===== config.mk =====
export PLATFORM = ihp-sg13g2
export DESIGN_NAME = sdram_port_arbiter
export DESIGN_NICKNAME = d
export VERILOG_FILES = /design/src/rtl/sdram_port_arbiter.sv
export SDC_FILE = /design/constraint.sdc
export NUM_CORES = 1
export LEC_CHECK = 0
export ABC_CLOCK_PERIOD_IN_PS = 1500
export BUFFER_PORTS_ARGS = -buffer_cell sg13g2_buf_2
export CAP_MARGIN = 10
export CORE_UTILIZATION = 42
export CTS_BUF_LIST = sg13g2_buf_4 sg13g2_buf_8 sg13g2_buf_16
export DETAILED_ROUTE_END_ITERATION = 16
export PLACE_DENSITY = 0.93
export SETUP_SLACK_MARGIN = 0.15
export SKIP_LAST_GASP = 1
export SYNTH_ARGS = -nofsm -noshare
export SYNTH_HDL_FRONTEND = slang
export SYNTH_SLANG_ARGS = --single-unit

===== constraint.sdc =====
create_clock -name clk_clk -period 1.5 [get_ports clk_clk]
set_input_delay 0.225 -clock clk_clk [delete_from_list [all_inputs] [get_ports clk_clk]]
set_output_delay 0.225 -clock clk_clk [all_outputs]
set_load 0.05 [all_outputs]

===== src/rtl/sdram_port_arbiter.sv =====
// sdram_port_arbiter: two-requester arbiter in front of one SDRAM controller port,
// with bounded hold per grant and an in-order tag FIFO that routes read data back.
module sdram_port_arbiter #(
    parameter int ADDR_W  = 25,
    parameter int DATA_W  = 16,
    parameter int HOLD    = 4,
    parameter int MAX_OUT = 8
) (
    input  logic                clk_clk,
    input  logic                reset_reset,
    input  logic [ADDR_W-1:0]   m0_address,
    input  logic                m0_read,
    input  logic                m0_write,
    input  logic [DATA_W-1:0]   m0_writedata,
    input  logic [DATA_W/8-1:0] m0_byteenable,
    output logic                m0_waitrequest,
    output logic [DATA_W-1:0]   m0_readdata,
    output logic                m0_readdatavalid,
    input  logic [ADDR_W-1:0]   m1_address,
    input  logic                m1_read,
    input  logic                m1_write,
    input  logic [DATA_W-1:0]   m1_writedata,
    input  logic [DATA_W/8-1:0] m1_byteenable,
    output logic                m1_waitrequest,
    output logic [DATA_W-1:0]   m1_readdata,
    output logic                m1_readdatavalid,
    output logic [ADDR_W-1:0]   s_address,
    output logic                s_read,
    output logic                s_write,
    output logic [DATA_W-1:0]   s_writedata,
    output logic [DATA_W/8-1:0] s_byteenable,
    input  logic                s_waitrequest,
    input  logic [DATA_W-1:0]   s_readdata,
    input  logic                s_readdatavalid,
    output logic                arb_error
);
    localparam logic [1:0] IDLE = 2'd0;
    localparam logic [1:0] OWN0 = 2'd1;
    localparam logic [1:0] OWN1 = 2'd2;
    localparam int CW = $clog2(HOLD + 1);
    localparam int PW = $clog2(MAX_OUT);
    localparam int FW = $clog2(MAX_OUT + 1);
    localparam logic [CW-1:0] HOLD_V = CW'(HOLD);
    localparam logic [FW-1:0] FULL_V = FW'(MAX_OUT);

    logic [1:0]         state_q, state_d;
    logic [CW-1:0]      cnt_q, cnt_d;
    logic               last_q, last_d;
    logic               arb_error_q, arb_error_d;
    logic [PW-1:0]      wp_q, wp_d, rp_q, rp_d;
    logic [FW-1:0]      fcnt_q, fcnt_d;
    logic [MAX_OUT-1:0] tag_q, tag_d;

    logic req0, req1, owned, sel, req_own, req_oth, rel, act;
    logic full, empty, accept, push, pop, tag, own_read, own_write;

    always_comb begin
        req0      = m0_read | m0_write;
        req1      = m1_read | m1_write;
        owned     = state_q != IDLE;
        sel       = state_q == OWN1;
        req_own   = sel ? req1 : req0;
        req_oth   = sel ? req0 : req1;
        // The release cycle carries no command so the handover never splits a transfer.
        rel       = owned & (~req_own | ((cnt_q == HOLD_V) & req_oth));
        act       = owned & ~rel;
        full      = fcnt_q == FULL_V;
        empty     = fcnt_q == '0;
        own_read  = sel ? m1_read : m0_read;
        own_write = sel ? m1_write : m0_write;
        s_write   = act & own_write;
        s_read    = act & own_read & ~full;
        s_address    = owned ? (sel ? m1_address : m0_address) : '0;
        s_writedata  = owned ? (sel ? m1_writedata : m0_writedata) : '0;
        s_byteenable = owned ? (sel ? m1_byteenable : m0_byteenable) : '0;
        m0_waitrequest = (act & ~sel) ? (s_waitrequest | (m0_read & full)) : 1'b1;
        m1_waitrequest = (act & sel) ? (s_waitrequest | (m1_read & full)) : 1'b1;
        accept = (s_read | s_write) & ~s_waitrequest;
        push   = accept & s_read;
        pop    = s_readdatavalid & ~empty;
        tag    = tag_q[rp_q];
        m0_readdatavalid = pop & ~tag;
        m1_readdatavalid = pop & tag;
        m0_readdata = s_readdata;
        m1_readdata = s_readdata;
        arb_error   = arb_error_q;
        state_d = state_q;
        if (!owned)
            state_d = (req0 & (~req1 | last_q)) ? OWN0 : (req1 ? OWN1 : IDLE);
        else if (rel)
            state_d = req_oth ? (sel ? OWN0 : OWN1) : IDLE;
        last_d = (state_d == OWN0) ? 1'b0 : (state_d == OWN1) ? 1'b1 : last_q;
        cnt_d  = (state_d != state_q) ? '0 : (accept & (cnt_q != HOLD_V)) ? cnt_q + CW'(1) : cnt_q;
        tag_d = tag_q;
        if (push)
            tag_d[wp_q] = sel;
        wp_d   = push ? wp_q + PW'(1) : wp_q;
        rp_d   = pop ? rp_q + PW'(1) : rp_q;
        fcnt_d = fcnt_q + FW'(push) - FW'(pop);
        arb_error_d = arb_error_q | (s_readdatavalid & empty);
    end

    always_ff @(posedge clk_clk or posedge reset_reset) begin
        if (reset_reset) begin
            state_q     <= IDLE;
            cnt_q       <= '0;
            last_q      <= 1'b1;
            arb_error_q <= 1'b0;
            wp_q        <= '0;
            rp_q        <= '0;
            fcnt_q      <= '0;
            tag_q       <= '0;
        end else begin
            state_q     <= state_d;
            cnt_q       <= cnt_d;
            last_q      <= last_d;
            arb_error_q <= arb_error_d;
            wp_q        <= wp_d;
            rp_q        <= rp_d;
            fcnt_q      <= fcnt_d;
            tag_q       <= tag_d;
        end
    end
endmodule


* After elaboration in Yosys (flattened, before gate mapping)
Cells that the tools add are included.
** Cells by class
- Reduce and logical (&&, ||, !) cells :: 5
- Magnitude comparators :: 3
- Add/sub/neg operators :: 5
- Equality and inequality tests :: 7
- Bitwise gates (word level) :: 34
- Multiplexer cells :: 27
** Operators by type and width (number)
- 2-to-1 mux 25 bit :: 2
- 2-to-1 mux 16 bit :: 2
- AND 1 bit :: 18
- 2-to-1 mux 2 bit :: 8
- 2-to-1 mux 1 bit :: 10
- adder 3 x 1 -> 3 bit, second input constant :: 3
- bitwise mux 8 bit :: 1
- < comparator 3 x 4 -> 1 bit, second input constant :: 2
- inverter 1 bit :: 8
- OR 1 bit :: 8
- 2-to-1 mux 3 bit :: 2
- nonzero test 2 bit :: 3
- adder 4 x 1 -> 4 bit :: 1
- == test 2 bit, second input constant :: 2
- == test 4 bit, second input constant :: 1
- logical NOT 4 bit :: 1
- subtractor 4 x 1 -> 4 bit :: 1
- binary-select mux 1 bit (select 3 bit) :: 1
- demux 1 bit (select 3 bit) :: 1
- == test 3 bit, second input constant :: 1
- greater-or-equal comparator 3 x 1 -> 1 bit, second input constant :: 1
- != test 3 bit, second input constant :: 1
- == test 2 x 1 -> 1 bit, second input constant :: 1
- != test 2 bit :: 1
- logical AND 1 bit :: 1
** Word-level totals
- Input bits :: 110
- Flip-flop bits (word level) :: 25

* Logic depth before layout (Yosys ltp)
Gate-level depths: netlist of run 1.
- Depth after elaboration :: 14
- Depth in mapped cells :: 8
- Mapped depth without buffers :: 6

* Worst setup path before layout of run 1
No wires, ideal clock.
- Path kind :: reg-to-output
- Start :: register state_q[1]
- End :: output m1_waitrequest
- Arrival time :: 1048 ps
- Slack :: 227 ps
- Stages on the path, launching flop included :: 5
- Path buffers :: 2
- Path through :: dfrbpq_1 -> nor2b_2 -> buf_1 -> buf_1 -> nand3_1
** On the way
- Cells in the longest elaborated chain, start to end :: 9
- Elaborated cells on any way between the ends :: 12
- Those cells by class :: eq/ne: 1; mux: 3; bitwise: 7; reduce/logical: 1
** RTL lines
- start, declared :: RTL line 46 : logic [1:0] state_q, state_d;
- start signal, assigned :: RTL line 114 : state_q <= state_d;
- == test 2 bit :: RTL line 61 : sel = state_q == OWN1;
- 2-to-1 mux 1 bit (on tied branches) :: RTL line 63, 62
- AND 1 bit / inverter 1 bit (equally long branches) :: RTL line 65 : rel = owned & (~req_own | ((cnt_q == HOLD_V) & req_oth));
- OR 1 bit :: RTL line 65
- AND 1 bit :: RTL line 65
- inverter 1 bit :: RTL line 66 : act = owned & ~rel;
- AND 1 bit :: RTL line 66
- AND 1 bit (*) :: RTL line 77 : m1_waitrequest = (act & sel) ? (s_waitrequest | (m1_read & full)) : 1'b1;
- 2-to-1 mux 1 bit (*) :: RTL line 77
- end, declared :: RTL line 24 : output logic m1_waitrequest,
Every way passes the cells marked *; elsewhere a longest branch is shown, timed or not.

* Worst setup path in the final report of run 1
- Start :: register state_q[1]
- End :: output s_address[13]
** On the way
- Cells in the longest elaborated chain, start to end :: 3
- Elaborated cells on any way between the ends :: 4
- Those cells by class :: eq/ne: 1; mux: 2; reduce/logical: 1
** RTL lines
- == test 2 bit :: RTL line 61
- 2-to-1 mux 25 bit :: RTL line 73 : s_address = owned ? (sel ? m1_address : m0_address) : '0;
- 2-to-1 mux 25 bit (*) :: RTL line 73
- end, declared :: RTL line 27 : output logic [ADDR_W-1:0] s_address,
Marked as above.

==> reports/results.tsv, run 1 <==
stage	metric	value	unit
global_routing	initial antenna violation count	0	
synthesis	Post-Synthesis Cells	289	
global_routing	Overflow after GRT	0	
synthesis	synth unique cells	31	
finish	fin area	5820	µm²
global_routing	Metal3 usage	0.135	
synthesis	post-synthesis sequential area ratio	0.330	
routing	drt drc	0	
power	total power	4.86	mW
flow_run	number of max-cap violations	0	
finish	share of layout cells above drive strength 1	0.439	
timing	skew final	0.0119	ns
placed_design	number of port buffers	143	
synthesis	cell with the most instances after synthesis	inv_1	
routing	first-iteration detailed-routing DRC count	241	
clocking	CTS tree	done	
placed_design	DP HPWL	9690	µm
synthesis	ys flop type	dfrbpq_1	
die	IO Pins	192	
timing	minimum clock period	1.40	ns
die	Rows	24	
global_routing	vias in the first global route	2453	
synthesis	Synth top cells by count	inv_1 (54), a22oi_1 (46), buf_1 (46)	
routing	drt via density	6.24	
die	chip width	129	µm
timing	unrepaired setup endpoints after global routing	yes	
synthesis	mapped cell area	3710	µm²
critical_path	CP peak stage delay	0.20	ns
synthesis	Synth top area share	0.330	
synthesis	syn_nets	399	
routing	post-route ant nets	0	
finish	Synth-to-Final Area Change	57.0	%
clocking	CTS Root Cell	buf_4	
critical_path	CP cell instances	nor2b_2 > buf_2 > buf_8 > buf_1 > buf_1 > a22oi_1 > inv_1 > buf_2	
timing	Final Hold Fails	0	
synthesis	Synth Warn #	1	
finish	Nets	546	
global_routing	first-pass GRT wire length	17100	µm
status	outcome	completed	
critical_path	Setup Crit Path Kind	flip-flop to primary output	
global_routing	Most Crowded Layer GR	Metal2	
critical_path	crit path buf inv count	6	
timing	Slew Limit Fails	0	
hold_path	Hold Crit Class	input pin to flip-flop	
global_routing	largest net degree at the start of global routing	9	
power	Power Dens Cells	834	nW/µm²
clocking	CTS Buf Count	5	
placed_design	Routability Congestion	0.626	
routing	Metal3 WL post-DR	4960	µm
clocking	# hold bufs at CTS	0	
synthesis	cell taking the most area after synthesis	dfrbpq_1	
timing	Slew @ Worst Pin	0.268	ns
routing	WL/cell	30.9	µm
die	Die Area	16600	µm²
placed_design	placed insts	408	
critical_path	crit-path leading delay family	buffers and inverters	
die	# Taps	0	
clocking	H-tree lvl count	2	
die	Die H	129	µm
critical_path	worst endpoint data arrival time	1.18	ns
timing	Hold Worst Slack	0.250	ns
clocking	CTS max path bufs	2	
die	Core Box Area	8490	µm²
clocking	worst-skew pair later-pin latency	0.20	ns
critical_path	WP data required	1.27	ns
critical_path	Critical Path Fanout Max	3	
timing	Setup TNS Final	0	ns
synthesis	synthesized area per cell	12.8	µm²
power	maximum vdd drop	0.0115	V
die	Initial Util	0.437	
critical_path	Slowest cell on crit path	dfrbpq_2	
global_routing	Overall Global Routing Usage	0.0942	
critical_path	Startpoint Class	flip-flop	
clocking	clk sinks	25	
timing	slew margin rel.	0.893	
synthesis	Synth area leaders	dfrbpq_1 (33%), a22oi_1 (13%), buf_1 (9.0%)	
routing	Post-Route WL	13500	µm
routing	Metal4 routed wirelength	1150	µm
power	Pleak	230	nW
routing	Metal2 WL	7400	µm
timing	max-fanout violation count	0	
placed_design	Placed Area	4800	µm²
clocking	CTS clk-pin slew, worst paths	0.05	ns
synthesis	FF+latch count, synth	25	
timing	fmax	0.712	GHz
timing	Tcrit/Tclk final	0.936	
routing	DR vias	2729	
global_routing	Metal4 Track Usage GR	0.00546	
global_routing	Metal2 usage	0.251	
timing	final setup fails	0	
routing	Detailed Routing Iterations Pass 1	5	
critical_path	R2R Setup Slk	0.13	ns
finish	final cell count without fillers	437	
finish	# diodes	0	
critical_path	Critical Path End Type	primary output	
## through the flow
| step | worst slack [ns] | util |
|---|---|---|
| floorplan | 0.227 | - |
| global placement | 0.140 | 0.566 |
| detailed placement | 0.0908 | 0.566 |
| CTS | 0.113 | 0.610 |
| global route | 0.0221 | 0.686 |
| finish | 0.0957 | 0.686 |
## layout by cell type, fill, tap and decap left out, drive strengths merged
master and n:
buf 194, xnor2 7, inv 57, xor2 1, nand2 11, mux4 2, and4 1, or4 2
nand2b 3, nor2 12, nor3 5, nand3b 1, mux2 13, nor4 4, a22oi 46, or2 5
dfrbpq 25, nand3 14, a221oi 3, nand4 2, a21o 3, and2 5, a21oi 11, nor2b 3
o21ai 7
## area by class of cell
cell class | count | area (µm²)
inverter | 54 | 299
clock inverter | 3 | 16.3
timing repair buffer | 189 | 2340
multi-input combinational | 161 | 1870
clock buffer | 5 | 72.6
fill | 381 | 2670
sequential | 25 | 1230
## logic make-up after synthesis
kind of cell,Yosys count,synth area share
buffers and inverters,103,0.184
and+or+nand+nor,68,0.169
xor gates and xnor gates,8,0.0313
DFF,25,0.330
muxes,15,0.0847
AOI/OAI and AO/OA,70,0.201
## power breakdown
| group | total [mW] | internal, mW | switching [mW] |
|---|---|---|---|
| Clock | 0.278 | 0.129 | 0.149 |
| Sequential | 1.51 | 1.30 | 0.203 |
| Combinational | 3.07 | 1.42 | 1.65 |
## routing by layer
metal	vias to the layer above	share of wire
Metal1	1273	-
Metal2	1277	0.55
Metal3	179	0.37
Metal4	0	0.085
Metal5	-	0
## worst paths after layout
path                                 start             to  cells after the start
min reg2reg                      arb_error      arb_error                      1
min in group asynchronous      reset_reset      fcnt_q[0]                      2
max                             state_q[1]  s_address[13]                      8
min                        s_readdatavalid      arb_error                      2
max in group asynchronous      reset_reset       tag_q[5]                      3
max reg2reg                     state_q[1]      fcnt_q[3]                      9
## sequential cells by signal, indices dropped and copies added (netlist names)
register / flops
arb_error: 1
last_q: 1
state_q: 2
cnt_q: 3
tag_q: 8
rp_q: 3
wp_q: 3
fcnt_q: 4
## timing repair
item,CTS,global route
pin swaps,3,19
hold endpoints to repair,0,0
setup buffers,5,16
gates cloned,0,0
endpoints found under the setup margin,50,56
resized for setup,51,63
No activity file was read; power rests on OpenSTA's default activity.
==> run 2: changes to the inputs <==
--- a/config.mk
+++ b/config.mk
@@ -5,10 +5,11 @@
 export SDC_FILE = /design/constraint.sdc
 export NUM_CORES = 1
 export LEC_CHECK = 0
+export ABC_AREA = 1
 export ABC_CLOCK_PERIOD_IN_PS = 1500
 export BUFFER_PORTS_ARGS = -buffer_cell sg13g2_buf_2
 export CAP_MARGIN = 10
-export CORE_UTILIZATION = 42
+export CORE_UTILIZATION = 43
 export CTS_BUF_LIST = sg13g2_buf_4 sg13g2_buf_8 sg13g2_buf_16
 export DETAILED_ROUTE_END_ITERATION = 16
 export PLACE_DENSITY = 0.93
==> run 2 against run 1 <==
Compared with the run above: maximum frequency up 2.4%; final cell count is 16% higher; global-route usage is 0.79 points lower; worst hold slack got worse by 0.020 ns; register-to-register slack barely moved; wire length fell by 14%.
==> reports/results.tsv, run 2 <==
stage	metric	value	unit	change
status	outcome	completed		unchanged
finish	commonest non-fill, non-tap cell in the layout	buf_2		unchanged
die	Die H	130	µm	was 129 µm
die	chip width	130	µm	was 129 µm
routing	Metal2 WL	6820	µm	was 7400 µm
critical_path	CP peak stage delay	0.21	ns	was 0.20 ns
finish	largest registers	tag_q (8), fcnt_q (4)		unchanged
synthesis	Synth top cells by count	nand2_1 (80), inv_1 (66), o21ai_1 (56)		was inv_1 (54), a22oi_1 (46), buf_1 (46)
routing	Post-Route WL	11600	µm	was 13500 µm
routing	Metal4 routed wirelength	600	µm	was 1150 µm
critical_path	Critical Path End Type	flip-flop		was primary output
clocking	CTS max path bufs	2		unchanged
timing	Tcrit/Tclk final	0.914		was 0.936
finish	Fillers	465		was 381
synthesis	mapped cell area	3910	µm²	was 3710 µm²
clocking	clk sinks	25		unchanged
critical_path	WP data required	1.56	ns	was 1.27 ns
placed_design	Placed Area	5000	µm²	was 4800 µm²
routing	Detailed Routing Iterations Pass 1	4		was 5
die	IO Pins	192		unchanged
die	Die Area	17000	µm²	was 16600 µm²
global_routing	Most Crowded Layer GR	Metal2		unchanged
finish	share of layout cells above drive strength 1	0.397		was 0.439
global_routing	Overflow after GRT	0		unchanged
finish	commonest cells after routing, fill and taps aside	buf_2 (129), nand2_1 (71), inv_1 (67)		was buf_2 (116), inv_1 (54), a22oi_1 (46)
critical_path	Slowest cell on crit path	dfrbpq_2		unchanged
synthesis	Synth Warn #	1		unchanged
die	Core Box Area	8620	µm²	was 8490 µm²
timing	max-fanout violation count	0		unchanged
clocking	worst-skew pair later-pin latency	0.19	ns	was 0.20 ns
routing	post-route ant nets	0		unchanged
hold_path	Hold Crit Class	input pin to flip-flop		unchanged
placed_design	Placement Setup Slack	0.0338	ns	was 0.0908 ns
power	total power	5.21	mW	was 4.86 mW
finish	# diodes	0		unchanged
global_routing	Overall Global Routing Usage	0.0863		was 0.0942
critical_path	most used cell, CP	nand2_2		
global_routing	initial antenna violation count	0		unchanged
flow_run	number of max-cap violations	0		unchanged
synthesis	post-synthesis sequential area ratio	0.314		was 0.330
placed_design	DP HPWL	9540	µm	was 9690 µm
finish	largest reg by FF count	tag_q		unchanged
finish	fin area	5600	µm²	was 5820 µm²
critical_path	Setup Crit Path Kind	flip-flop to flip-flop		was flip-flop to primary output
timing	slew margin rel.	0.910		was 0.893
hold_path	hold depth	3		was 2
critical_path	Startpoint Class	flip-flop		unchanged
critical_path	CP cell instances	inv_4 > nand2_2 > buf_1 > nand2_2 > nand2_2 > nor2_2 > nand4_1 > buf_4 > buf_8 > nor2_2 > nand3_1 > o21ai_1		was nor2b_2 > buf_2 > buf_8 > buf_1 > buf_1 > a22oi_1 > inv_1 > buf_2
die	Rows	24		unchanged
synthesis	synth unique cells	26		was 31
timing	final worst slack	0.129	ns	was 0.0957 ns
timing	Slew @ Worst Pin	0.226	ns	was 0.268 ns
timing	final setup fails	0		unchanged
routing	drt via density	5.37		was 6.24
timing	minimum clock period	1.37	ns	was 1.40 ns
critical_path	worst endpoint data arrival time	1.43	ns	was 1.18 ns
power	Power Dens Cells	931	nW/µm²	was 834 nW/µm²
power	Pleak	226	nW	was 230 nW
finish	final cell count without fillers	509		was 437
routing	drt drc	0		unchanged
routing	WL/cell	22.9	µm	was 30.9 µm
critical_path	Setup crit start	state_q[0]		was state_q[1]
timing	unrepaired setup endpoints after global routing	yes		unchanged
synthesis	cell taking the most area after synthesis	dfrbpq_1		unchanged
timing	Hold Worst Slack	0.229	ns	was 0.250 ns
clocking	CTS Root Cell	buf_4		unchanged
timing	skew final	0.00207	ns	was 0.0119 ns
routing	first-iteration detailed-routing DRC count	124		was 241
synthesis	syn_nets	468		was 399
clocking	CTS Buf Count	5		unchanged
routing	Metal3 WL post-DR	4220	µm	was 4960 µm
global_routing	Metal4 Track Usage GR	0.000822		was 0.00546
critical_path	R2R Path Start	state_q[0]		was state_q[1]
finish	Synth-to-Final Area Change	43.3	%	was 57.0%
placed_design	number of port buffers	143		unchanged
timing	fmax	0.729	GHz	was 0.712 GHz
clocking	H-tree lvl count	2		unchanged
clocking	CTS tree	done		unchanged
global_routing	Metal2 usage	0.243		was 0.251
synthesis	ys flop type	dfrbpq_1		unchanged
synthesis	Synth area leaders	dfrbpq_1 (31%), nand2_1 (15%), o21ai_1 (13%)		was dfrbpq_1 (33%), a22oi_1 (13%), buf_1 (9.0%)
synthesis	Post-Synthesis Cells	358		was 289
synthesis	cell with the most instances after synthesis	nand2_1		was inv_1
finish	Nets	618		was 546
global_routing	Metal3 usage	0.118		was 0.135
finish	number of flip-flops in the largest register	8		unchanged
hold_path	HP Start	s_readdatavalid		unchanged
power	maximum vdd drop	0.00795	V	was 0.0115 V
timing	Final Hold Fails	0		unchanged
global_routing	largest net degree at the start of global routing	9		unchanged
critical_path	Worst Reg-to-Reg Cells	12		was 9
global_routing	vias in the first global route	2520		was 2453
placed_design	Routability Congestion	0.595		was 0.626
timing	Slew Limit Fails	0		unchanged
routing	DR vias	2734		was 2729
clocking	CTS clk-pin slew, worst paths	0.04	ns	was 0.05 ns
synthesis	FF+latch count, synth	25		unchanged
global_routing	first-pass GRT wire length	16700	µm	was 17100 µm
placed_design	placed insts	477		was 408
synthesis	Synth top area share	0.314		was 0.330
die	Initial Util	0.453		was 0.437
finish	final core utilization	0.649		was 0.686
synthesis	synthesized area per cell	10.9	µm²	was 12.8 µm²
die	# Taps	0		unchanged
critical_path	Critical Path Fanout Max	5		was 3
timing	Setup TNS Final	0	ns	unchanged
## run 2: cell types whose count changed after synthesis, sizes merged, moves of 13 or more
cell   previous run  this run
o21ai             7        56
a22oi            46         1
inv              54        68
nand2            11        86
mux2             13         0
## run 2: logic make-up (layout without fill, tap and decap cells)
family,count (synthesis),in the layout,share of synthesized area
buffers and inverters,111,262,0.185
flip-flops,25,25,0.314
AND/OR/NAND/NOR,146,146,0.307
XOR/XNOR,11,11,0.0409
AO/OA/AOI/OAI,65,65,0.154
## run 2: final cells by class
| class | count | area [µm²] | share of cell area |
|---|---|---|---|
| Multi-Input combinational cell | 222 | 2030 | 0.362 |
| Clock inverter | 3 | 16.3 | 0.00292 |
| Clock buffer | 5 | 72.6 | 0.0130 |
| Timing Repair Buffer | 186 | 1870 | 0.334 |
| Inverter | 68 | 381 | 0.0680 |
| Sequential cell | 25 | 1230 | 0.220 |
## run 2: worst max-delay path, delay by kind of cell, from the launching register on
kind	cells	cell delay (ns)
buffers and inverters	4	0.33
DFF	1	0.21
and+or+nand+nor	7	0.58
AOI/OAI and AO/OA	1	0.12
## run 2: repair_timing
item | in CTS | in global routing
resized for setup | 29 | 39
setup buffers | 10 | 14
cloned | 0 | 0
pin swaps | 4 | 18
hold buffers | 0 | 0
endpoints found under the setup margin | 53 | 49
## run 2: per-layer routing
layer   vias to the layer above  part of all wire
Metal2                     1234              0.59
Metal4                        0             0.052
Metal3                      101              0.36
Metal1                     1399                 -
Metal5                        -                 0
## run 2: final timing paths
| kind | endpoint | slack [ns] |
|---|---|---|
| max | tag_q[0] | 0.13 |
| min | arb_error | 0.23 |
| max reg2reg | tag_q[0] | 0.13 |
| min reg2reg | arb_error | 0.29 |
| max in group asynchronous | tag_q[2] | 0.82 |
| min in group asynchronous | fcnt_q[1] | 0.39 |
## run 2: power breakdown
| part | switching (mW) | internal, mW |
|---|---|---|
| sequential | 0.163 | 1.32 |
| clock | 0.135 | 0.129 |
| combinational | 2.21 | 1.25 |
| total | 2.51 | 2.70 |
==> run 3: changes to the inputs <==
--- a/config.mk
+++ b/config.mk
@@ -9,10 +9,13 @@
 export ABC_CLOCK_PERIOD_IN_PS = 1500
 export BUFFER_PORTS_ARGS = -buffer_cell sg13g2_buf_2
 export CAP_MARGIN = 10
-export CORE_UTILIZATION = 43
+export CELL_PAD_IN_SITES_DETAIL_PLACEMENT = 1
+export CELL_PAD_IN_SITES_GLOBAL_PLACEMENT = 2
+export CORE_UTILIZATION = 21
 export CTS_BUF_LIST = sg13g2_buf_4 sg13g2_buf_8 sg13g2_buf_16
 export DETAILED_ROUTE_END_ITERATION = 16
-export PLACE_DENSITY = 0.93
+export PLACE_DENSITY = 0.92
+export RECOVER_POWER = 25
 export SETUP_SLACK_MARGIN = 0.15
 export SKIP_LAST_GASP = 1
 export SYNTH_ARGS = -nofsm -noshare
==> run 3 against run 2 <==
Compared with the run above: sequential share of layout area is 1.4 points lower; clock power up 8.0%; power is 8.2% higher; clock-buffer cell count is the same; first-iteration DRC count up 11%; wire length rose by 13%; setup slack got worse by 0.011 ns; utilization decreased by 32 points; clock skew is 0.0091 ns higher.
==> reports/results.tsv, run 3 (same netlist as run 2, synthesis figures left out) <==
stage	metric	value	unit	change
timing	skew final	0.0112	ns	was 0.00207 ns
routing	Metal2 WL	8060	µm	was 6820 µm
power	Switching Share	0.467		was 0.482
power	Clock Power Share	0.050		was 0.051
routing	Metal4 routed wirelength	177	µm	was 600 µm
critical_path	Critical Path End Type	flip-flop		unchanged
global_routing	largest net degree at the start of global routing	9		unchanged
global_routing	vias in the first global route	2798		was 2520
routing	Top Metal Used	Metal4		unchanged
die	Rows	35		was 24
finish	multi-input logic area	2070	µm²	was 2030 µm²
power	Seq pwr share	0.264		was 0.285
die	# Taps	0		unchanged
timing	Final Hold Fails	0		unchanged
routing	Post-Route WL	13200	µm	was 11600 µm
die	Initial Util	0.217		was 0.453
clocking	CTS clk-pin slew, worst paths	0.06	ns	was 0.04 ns
die	chip width	171	µm	was 130 µm
timing	Setup TNS Final	0	ns	unchanged
die	Die H	171	µm	was 130 µm
finish	Nets	632		was 618
routing	drt via density	5.09		was 5.37
critical_path	Startpoint Class	flip-flop		unchanged
clocking	clk sinks	25		unchanged
routing	drt drc	0		unchanged
status	outcome	completed		unchanged
clocking	CTS max path bufs	2		unchanged
global_routing	first-pass GRT wire length	19200	µm	was 16700 µm
clocking	CTS tree	done		unchanged
global_routing	initial antenna violation count	0		unchanged
finish	# diodes	0		unchanged
global_routing	Overall Global Routing Usage	0.0579		was 0.0863
clocking	# hold bufs at CTS	0		unchanged
routing	Detailed Routing Iterations Pass 1	4		unchanged
placed_design	DP HPWL	10900	µm	was 9540 µm
timing	final setup fails	0		unchanged
power	maximum vdd drop	0.0107	V	was 0.00795 V
routing	DR vias	2662		was 2734
finish	largest reg by FF count	tag_q		unchanged
power	P_sw	2.63	mW	was 2.51 mW
global_routing	Overflow after GRT	0		unchanged
critical_path	worst endpoint data arrival time	1.46	ns	was 1.43 ns
clocking	worst-skew pair later-pin latency	0.21	ns	was 0.19 ns
timing	Slew @ Worst Pin	0.248	ns	was 0.226 ns
finish	share of layout cells above drive strength 1	0.421		was 0.397
critical_path	Critical Path Fanout Max	6		was 5
routing	post-route ant nets	0		unchanged
finish	commonest cells after routing, fill and taps aside	buf_2 (111), nand2_1 (66), inv_1 (63)		was buf_2 (129), nand2_1 (71), inv_1 (67)
timing	Tcrit/Tclk final	0.921		was 0.914
hold_path	Hold Crit Class	input pin to flip-flop		unchanged
die	IO Pins	192		unchanged
clocking	CTS Buf Count	5		unchanged
finish	Fillers	1428		was 465
timing	unrepaired setup endpoints after global routing	yes		unchanged
timing	Slew Limit Fails	0		unchanged
die	Core Box Area	18000	µm²	was 8620 µm²
clocking	CTS Root Cell	buf_4		unchanged
routing	first-iteration detailed-routing DRC count	138		was 124
routing	Metal3 WL post-DR	4930	µm	was 4220 µm
timing	max-fanout violation count	0		unchanged
clocking	H-tree lvl count	2		unchanged
power	Power Dens Cells	942	nW/µm²	was 931 nW/µm²
finish	number of flip-flops in the largest register	8		unchanged
power	Gate power share	0.685		was 0.664
power	P_int	3.01	mW	was 2.70 mW
critical_path	Setup Crit Path Kind	flip-flop to flip-flop		unchanged
placed_design	number of port buffers	143		unchanged
finish	commonest non-fill, non-tap cell in the layout	buf_2		unchanged
finish	largest registers	tag_q (8), fcnt_q (4)		unchanged
timing	slew margin rel.	0.901		was 0.910
power	Pleak	730	nW	was 226 nW
die	Die Area	29400	µm²	was 17000 µm²
timing	fmax	0.724	GHz	was 0.729 GHz
finish	final core utilization	0.333		was 0.649
critical_path	WP data required	1.57	ns	was 1.56 ns
timing	minimum clock period	1.38	ns	was 1.37 ns
placed_design	Routability Congestion	0.550		was 0.595
flow_run	number of max-cap violations	0		unchanged
finish	register area	1230	µm²	about the same
finish	Synth-to-Final Area Change	53.3	%	was 43.3%
routing	WL/cell	25.2	µm	was 22.9 µm
[run 3: final cells by class]
type	count	share of cell area
multi-input cells	222	0.345
flip-flops and latches	25	0.206
inverters	68	0.0648
clock buffers	5	0.0121
repair buffers	200	0.370
clock inverters	3	0.00273
[run 3: power groups by stage]
stage / Combinational (mW) / Clock (mW) / Sequential [mW]
floorplan: 2.24 / 0 / 1.46
global placement: 2.94 / 0 / 1.49
detailed placement: 3.01 / 0 / 1.50
CTS: 3.39 / 0.290 / 1.49
global route: 4.15 / 0.323 / 1.52
finish: 3.87 / 0.285 / 1.49
[run 3: timing repair]
| action | CTS | global route |
|---|---|---|
| pin swaps | 7 | 26 |
| hold endpoints to repair | 0 | 0 |
| setup endpoints to repair | 53 | 56 |
| cloned | 0 | 0 |
| resized for setup | 63 | 50 |
| setup buffers | 11 | 23 |
[run 3: worst paths after layout]
| path | start | to | slack [ns] | cells after the start |
|---|---|---|---|---|
| worst max register to register | state_q[0] | cnt_q[2] | 0.12 | 14 |
| min in group asynchronous | reset_reset | cnt_q[0] | 0.37 | 2 |
| worst min-delay path | s_readdatavalid | arb_error | 0.21 | 3 |
| worst min register to register | arb_error | arb_error | 0.29 | 1 |
| worst max-delay path | state_q[0] | cnt_q[2] | 0.12 | 14 |
| max in group asynchronous | reset_reset | tag_q[3] | 0.77 | 4 |
[run 3: stage by stage]
| step | instance area (µm²) | power, mW | cells | hold WS, ns | setup slack (ns) |
|---|---|---|---|---|---|
| final | 5990 | 5.64 | 523 | 0.212 | 0.118 |
| after global routing | 5990 | 5.99 | 523 | 0.212 | 0.00818 |
| after CTS | 5510 | 5.16 | 500 | 0.204 | 0.0834 |
| after detailed placement | 5040 | 4.51 | 481 | 0.278 | 0.00766 |
| after global placement | 5040 | 4.43 | 481 | 0.278 | 0.0829 |
| after floorplan | 3910 | 3.70 | 358 | 0.266 | 0.155 |
[run 3: routing by layer]
metal | vias to the layer above | global-route usage
Metal2 | 1203 | 0.160
Metal5 | - | 0
Metal3 | 29 | 0.0789
Metal1 | 1430 | -
Metal4 | 0 | 0.00171
[run 3: critical path, cell delays in order (launching register included)]
cell	delay, ns
dfrbpq_2	0.23
inv_4	0.03
nand2_2	0.12
nand2_2	0.07
nand2_2	0.06
nor2_2	0.06
buf_2	0.09
nand3_1	0.09
inv_2	0.06
o21ai_1	0.09
nor2_2	0.09
nand2_2	0.06
inv_1	0.06
nor2_1	0.05
nor3_2	0.08
